<file path="config.mk">
export PLATFORM = asap7
export DESIGN_NAME = idct_unit_flat
export DESIGN_NICKNAME = d
export VERILOG_FILES = /design/src/rtl/idct_unit_if.sv /design/src/rtl/idct_unit.sv /design/src/flat_wrapper.sv
export SDC_FILE = /design/constraint.sdc
export NUM_CORES = 2
export LEC_CHECK = 0
export BUFFER_PORTS_ARGS = -buffer_cell BUFx2_ASAP7_75t_R
export CAP_MARGIN = 0
export CORE_UTILIZATION = 60
export CORNER = BC
export CTS_CLUSTER_DIAMETER = 50
export DETAILED_ROUTE_END_ITERATION = 8
export GPL_TIMING_DRIVEN = 0
export HOLD_SLACK_MARGIN = 8.0
export PLACE_DENSITY = 0.79
export SYNTH_ARGS = -nofsm -noshare
export SYNTH_HDL_FRONTEND = slang
export SYNTH_SLANG_ARGS = --single-unit
export TNS_END_PERCENT = 100
</file>
<file path="constraint.sdc">
# times in ps, capacitances in fF
create_clock -name clk -period 1520 [get_ports clk]
set_input_delay 76 -clock clk [delete_from_list [all_inputs] [get_ports clk]]
set_output_delay 76 -clock clk [all_outputs]
set_load 2 [all_outputs]
</file>
<file path="src/rtl/idct_unit_if.sv">
// idct_unit_if: row-in / column-out stream bundle for idct_unit.
// slave is the transform's view; master is the producer/consumer view.
interface idct_unit_if #(
   parameter int IW = 12,
   parameter int OW = 9
);
   logic            i_valid;
   logic [4*IW-1:0] coef_in;
   logic            o_valid;
   logic            o_first;
   logic [4*OW-1:0] res_out;

   modport slave  (input  i_valid, coef_in, output o_valid, o_first, res_out);
   modport master (output i_valid, coef_in, input  o_valid, o_first, res_out);
endinterface

</file>
<file path="src/rtl/idct_unit.sv">
// idct_unit: streaming 4x4 inverse integer transform: row pass, ping-pong transpose, column pass.
// Optional macro IDCT_SAT_EN saturates column outputs to OW bits; otherwise they wrap.
module idct_unit #(
   parameter int IW = 12,
   parameter int OW = 9
) (
   input  logic       clk,
   input  logic       rstn,
   idct_unit_if.slave bus
);
   typedef logic signed [27:0] acc_t;
   typedef logic signed [15:0] mid_t;
   typedef enum logic {IDLE, RUN} state_t;

`ifdef IDCT_SAT_EN
   localparam acc_t OMAX = (28'sd1 <<< (OW - 1)) - 28'sd1;
   localparam acc_t OMIN = -(28'sd1 <<< (OW - 1));
`endif

   function automatic void bfly(input acc_t c0, input acc_t c1, input acc_t c2, input acc_t c3,
                                output acc_t y0, output acc_t y1, output acc_t y2, output acc_t y3);
      acc_t e0, e1, o0, o1;
      e0 = (c0 + c2) <<< 6;
      e1 = (c0 - c2) <<< 6;
      o0 = 28'sd83 * c1 + 28'sd36 * c3;
      o1 = 28'sd36 * c1 - 28'sd83 * c3;
      y0 = e0 + o0;
      y1 = e1 + o1;
      y2 = e1 - o1;
      y3 = e0 - o0;
   endfunction

   function automatic mid_t rnd_row(input acc_t y);
      return mid_t'((y + 28'sd64) >>> 7);
   endfunction

   function automatic logic signed [OW-1:0] rnd_col(input acc_t y);
      acc_t t;
      t = (y + 28'sd2048) >>> 12;
`ifdef IDCT_SAT_EN
      if (t > OMAX)
         t = OMAX;
      else if (t < OMIN)
         t = OMIN;
`endif
      return OW'(t);
   endfunction

   // Row pass: butterfly on the incoming row, result registered with its slot index
   acc_t rc [4];
   acc_t ry [4];
   mid_t row_d [4];
   mid_t row_q [4];
   logic       wvld_q;
   logic [1:0] wslot_q;
   logic [1:0] wr_row_q;

   always_comb begin
      for (int k = 0; k < 4; k++)
         rc[k] = acc_t'(signed'(bus.coef_in[IW*k +: IW]));
      bfly(rc[0], rc[1], rc[2], rc[3], ry[0], ry[1], ry[2], ry[3]);
      for (int k = 0; k < 4; k++)
         row_d[k] = rnd_row(ry[k]);
   end

   always_ff @(posedge clk) begin
      if (bus.i_valid)
         for (int k = 0; k < 4; k++)
            row_q[k] <= row_d[k];
   end

   always_ff @(posedge clk or negedge rstn) begin
      if (!rstn) begin
         wvld_q   <= 1'b0;
         wslot_q  <= 2'd0;
         wr_row_q <= 2'd0;
      end else begin
         wvld_q <= bus.i_valid;
         if (bus.i_valid) begin
            wslot_q  <= wr_row_q;
            wr_row_q <= wr_row_q + 2'd1;
         end
      end
   end

   // Transpose: two banks of 4x4 row-pass results
   mid_t       mem_q [2][4][4];
   logic       wr_bank_q;
   logic [1:0] full_q;
   logic       wr3;

   assign wr3 = wvld_q && (wslot_q == 2'd3);

   always_ff @(posedge clk) begin
      if (wvld_q)
         for (int k = 0; k < 4; k++)
            mem_q[wr_bank_q][wslot_q][k] <= row_q[k];
   end

   // Column-pass control
   state_t     state_q, state_d;
   logic [1:0] rd_col_q, rd_col_d;
   logic       rd_bank_q, rd_bank_d;
   logic       col_en, clr_full;

   always_comb begin
      state_d   = state_q;
      rd_col_d  = rd_col_q;
      rd_bank_d = rd_bank_q;
      col_en    = 1'b0;
      clr_full  = 1'b0;
      case (state_q)
         IDLE: begin
            if (wr3) begin
               state_d   = RUN;
               rd_col_d  = 2'd0;
               rd_bank_d = wr_bank_q;
            end
         end
         RUN: begin
            col_en = 1'b1;
            if (rd_col_q == 2'd3) begin
               clr_full = 1'b1;
               // The other bank may complete on this very edge, so look at the write too
               if (full_q[~rd_bank_q] || (wr3 && (wr_bank_q != rd_bank_q))) begin
                  rd_bank_d = ~rd_bank_q;
                  rd_col_d  = 2'd0;
               end else begin
                  state_d = IDLE;
               end
            end else begin
               rd_col_d = rd_col_q + 2'd1;
            end
         end
         default: state_d = IDLE;
      endcase
   end

   always_ff @(posedge clk or negedge rstn) begin
      if (!rstn) begin
         state_q   <= IDLE;
         rd_col_q  <= 2'd0;
         rd_bank_q <= 1'b0;
         wr_bank_q <= 1'b0;
         full_q    <= 2'b00;
      end else begin
         state_q   <= state_d;
         rd_col_q  <= rd_col_d;
         rd_bank_q <= rd_bank_d;
         if (clr_full)
            full_q[rd_bank_q] <= 1'b0;
         if (wr3) begin
            full_q[wr_bank_q] <= 1'b1;
            wr_bank_q         <= ~wr_bank_q;
         end
      end
   end

   // Column pass: butterfly down the selected column, registered output
   acc_t cc [4];
   acc_t cy [4];
   logic [4*OW-1:0] res_d;
   logic [4*OW-1:0] res_q;
   logic            o_valid_q, o_first_q;

   always_comb begin
      res_d = '0;
      for (int n = 0; n < 4; n++)
         cc[n] = acc_t'(mem_q[rd_bank_q][n][rd_col_q]);
      bfly(cc[0], cc[1], cc[2], cc[3], cy[0], cy[1], cy[2], cy[3]);
      for (int i = 0; i < 4; i++)
         res_d[OW*i +: OW] = rnd_col(cy[i]);
   end

   always_ff @(posedge clk or negedge rstn) begin
      if (!rstn) begin
         o_valid_q <= 1'b0;
         o_first_q <= 1'b0;
         res_q     <= '0;
      end else begin
         o_valid_q <= col_en;
         o_first_q <= col_en && (rd_col_q == 2'd0);
         if (col_en)
            res_q <= res_d;
      end
   end

   assign bus.o_valid = o_valid_q;
   assign bus.o_first = o_first_q;
   assign bus.res_out = res_q;
endmodule

</file>
<file path="src/flat_wrapper.sv">
// flat-port wrapper written by rule: the top's interface ports become plain ports
module idct_unit_flat 
#(
   parameter int IW = 12,
   parameter int OW = 9
)
  (clk, rstn, bus_i_valid, bus_coef_in, bus_o_valid, bus_o_first, bus_res_out);
  idct_unit_if #(.IW(IW), .OW(OW)) bus_i ();
  input  logic clk;
  input  logic rstn;
  input wire logic [$bits(bus_i.i_valid)-1:0] bus_i_valid;
  input wire logic [$bits(bus_i.coef_in)-1:0] bus_coef_in;
  output wire logic [$bits(bus_i.o_valid)-1:0] bus_o_valid;
  output wire logic [$bits(bus_i.o_first)-1:0] bus_o_first;
  output wire logic [$bits(bus_i.res_out)-1:0] bus_res_out;
  assign bus_i.i_valid = bus_i_valid;
  assign bus_i.coef_in = bus_coef_in;
  assign bus_o_valid = bus_i.o_valid;
  assign bus_o_first = bus_i.o_first;
  assign bus_res_out = bus_i.res_out;
  idct_unit #(.IW(IW), .OW(OW)) u_core (.clk(clk), .rstn(rstn), .bus(bus_i));
endmodule
</file>
==> flow_metrics.py <==
metrics = {
    "sta": {
        "worst_slew_pin_slew_ps": 199,
        "slew_viol_final": 0,
        "rsz0062_at_grt": "false",
        "max-slew-margin-rel_pct": 37.9,
        "fin_setup_tns_ps": 0,
        "max_freq_ghz": 0.831,
        "setup_viol_count_final": 0,
        "final_period_minus_worst_setup_slack_ps": 1203,
        "post-route-period-util_pct": 79.2,
        "final-hold-violation-count": 0,
        "skew_ps": 11.1,
    },
    "route": {
        "ant_nets": 0,
        "route.detailed.drc": 0,
        "drtIter0Drc": 967,
        "wl_m4_um": 1420,
        "drt_first_pass_iters": 4,
        "via_count": 42300,
        "wl_per_cell_um": 2.66,
        "routed_wl_um": 14300,
        "m2_length_um": 4590,
        "wl_m3_um": 7930,
        "viasPerCell": 7.90,
    },
    "place": {
        "gp_congestion": 0.616,
        "portBuffers": 82,
        "hpwl_um": 11600,
    },
    "cells_and_area": {
        "diodes": 0,
        "drive_gt1_share_pct": 44.1,
        "layout_common_cells": "567 x NAND2x1, 563 x INVx1, 468 x DFFHQNx1",
        "syn_to_final_growth_pct": 4.56,
        "mostFrequentLayoutCell": "NAND2x1",
        "num-fill-cells": 5354,
        "nNetsFinal": 5281,
    },
    "clock_network": {
        "numCtsBuffers": 26,
        "cts_tree": "built",
        "clkSlewWorstSetupHoldPaths_ps": 18,
        "post_cts_resize_count": 0,
        "cts.sinks": 518,
        "ctsHtreeMaxLevel": 1,
        "cts_setup_buffers": 0,
        "clk_latency_ps": 80,
        "root_buffer": "BUFx8",
        "clockBufferDepth": 3,
    },
    "run": {
        "cap_violations": 0,
    },
    "floorplan": {
        "dieArea_um2": 1150,
        "die_y_um": 33.8,
        "design.core.area_um2": 1000,
        "io_pins": 89,
        "rows": 117,
        "die_width_um": 33.8,
        "initial_core_util_pct": 60.6,
    },
    "yosys": {
        "synth_area_per_cell_um2": 0.125,
        "synthXorXnorAreaFrac_pct": 13.8,
        "async_flop_share_pct": 9.65,
        "synth_comb_area_leader": "compound AO/OA/AOI/OAI gates",
        "synthTopCellsByArea": "DFFHQNx1 22%, XNOR2x2 9.6%, NAND2x1 8.2%, OA21x2 6.4%, FAx1 6.3%",
        "synth_compound_area_share_pct": 21.8,
        "yosysSeqAreaShare_pct": 25.5,
        "yosysUniqueCellTypes": 55,
        "synthFlopType": "DFFHQNx1",
        "syn_area_um2": 609,
        "syn_inst": 4879,
        "synth_top_area_share_pct": 22.4,
        "yosysWarnings": 1,
        "yosysTopAreaCell": "DFFHQNx1",
        "synth-simple-area-share_pct": 21.3,
        "synth_seq_cells": 518,
        "synthAdderAreaFrac_pct": 9.74,
    },
    "setup_path": {
        "path_class": "register to register",
        "critPathLaunchType": "register",
        "cp-startpoint": "u_core.rd_col_q[0]",
        "arrival_ps": 1263,
        "critPathCaptureType": "register",
        "cpMostUsedCell": "FAx1",
        "reg2reg_slack_ps": 317,
        "slowest_delay_ps": 91,
        "cp_slowest_cell": "FAx1",
        "required_ps": 1580,
        "regToRegEndpoint": "u_core.bus.res_out[35]",
        "reg2reg_depth": 40,
        "path_max_fanout": 10,
        "r2r_start": "u_core.rd_col_q[0]",
    },
    "global_route": {
        "grt_pass1_vias": 38200,
        "grt_pass1_wl_um": 21100,
        "grt_use_total_pct": 14.6,
        "grt_start_max_net_pins": 51,
        "globalRouteOverflowTotal": 0,
    },
    "status": {
        "status": "finished, final reports clean",
    },
    "worst_hold_path": {
        "min_path_type": "input pin to register",
        "hp-start": "bus_i_valid",
        "whs_endpoint": "u_core.wvld_q",
        "hold_depth": 3,
    },
}
[repair_timing]
action	CTS	global route
hold buffers	2	0
endpoints found under the setup margin	0	0
endpoints found under the hold margin	1	0
[metal layers]
metal | vias to the layer above | part of all wire [%] | GRT usage (%)
M4 | 207 | 10 | 2.61
M7 | - | 0 | 0
M3 | 2443 | 56 | 34.9
M6 | 0 | 0.021 | 0
M2 | 23900 | 32 | 30.2
M1 | 15800 | - | -
M5 | 2 | 2.2 | 2.12
[per-stage QoR]
stage	instance area [µm²]	setup slack (ps)	utilization, %	cells	hold WS [ps]
4_1_cts	636	323	63.3	5356	19.1
3_3_place_gp	625	332	62.2	5306	34.8
6_report	636	317	63.3	5356	21.8
2_1_floorplan	611	485	-	4931	34.0
3_5_place_dp	625	325	62.2	5306	35.1
5_1_grt	636	283	63.3	5356	20.0
[worst max-delay path, delay by kind of cell, from the launching register on]
family,cells,cell delay (ps)
flip-flops,1,55
XOR/XNOR,2,58
AO/OA/AOI/OAI,13,288
adder cells (fa/ha/maj),4,260
buffers and inverters,11,257
AND/OR/NAND/NOR,10,226
[how the worst max path moves through the flow]
stage / endpoint / slack [ps] / cells after the start
floorplan: u_core.bus.res_out[35] / 485 / 39
global placement: u_core.bus.res_out[35] / 332 / 37
detailed placement: u_core.bus.res_out[35] / 325 / 37
CTS: u_core.bus.res_out[35] / 323 / 37
global route: u_core.bus.res_out[35] / 283 / 37
finish: u_core.bus.res_out[35] / 317 / 40
[synth_stat cells (all sizes together) (7+ instances only)]
library cell and instances:
XNOR2 368, AO22 21, OA211 193, AO221 21, XOR2 154, AND3 70
AOI22 25, DFFASRHQN 50, OR2 89, NAND2 570, FA 187, AND5 11
NAND3 11, AND2 393, OA21 381, OA31 8, INV 570, AO31 10
AO211 22, OR3 149, DFFHQN 468, AOI21 198, AND4 20, MAJ 161
OAI21 35, BUF 297, AO21 219, NOR3 7, OR4 16, AO32 15
NOR2 108
[logic make-up after synthesis]
logic type | Yosys count
compound gates | 1173
xor+xnor | 522
fa+ha+maj | 348
buf+inv | 867
flops | 518
other cells | 1
simple gates | 1450
[state kept, by name, indices dropped and copies added, names as in the netlist, 2 cells and up]
signal,cells
u_core.mem_q,416
u_core.row_q,52
u_core.bus.res_out,36
u_core.full_q,2
u_core.rd_col_q,2
u_core.wr_row_q,2
u_core.wslot_q,2
[cell type report]
type	instances	area, µm²	share of cell area [%]
Multi-Input combinational cell	3493	406	63.7
Timing Repair Buffer	84	6.12	0.962
Tap cell	293	8.54	1.34
Tie cell	53	2.32	0.364
Inverter	570	25.1	3.94
Clock inverter	12	1.46	0.229
Clock buffer	36	9.33	1.47
Buffer	297	22.5	3.53
Sequential cell	518	155	24.4
Power is not shown: default switching activity piles up to over one toggle a cycle in this logic, so the estimate is an artifact.
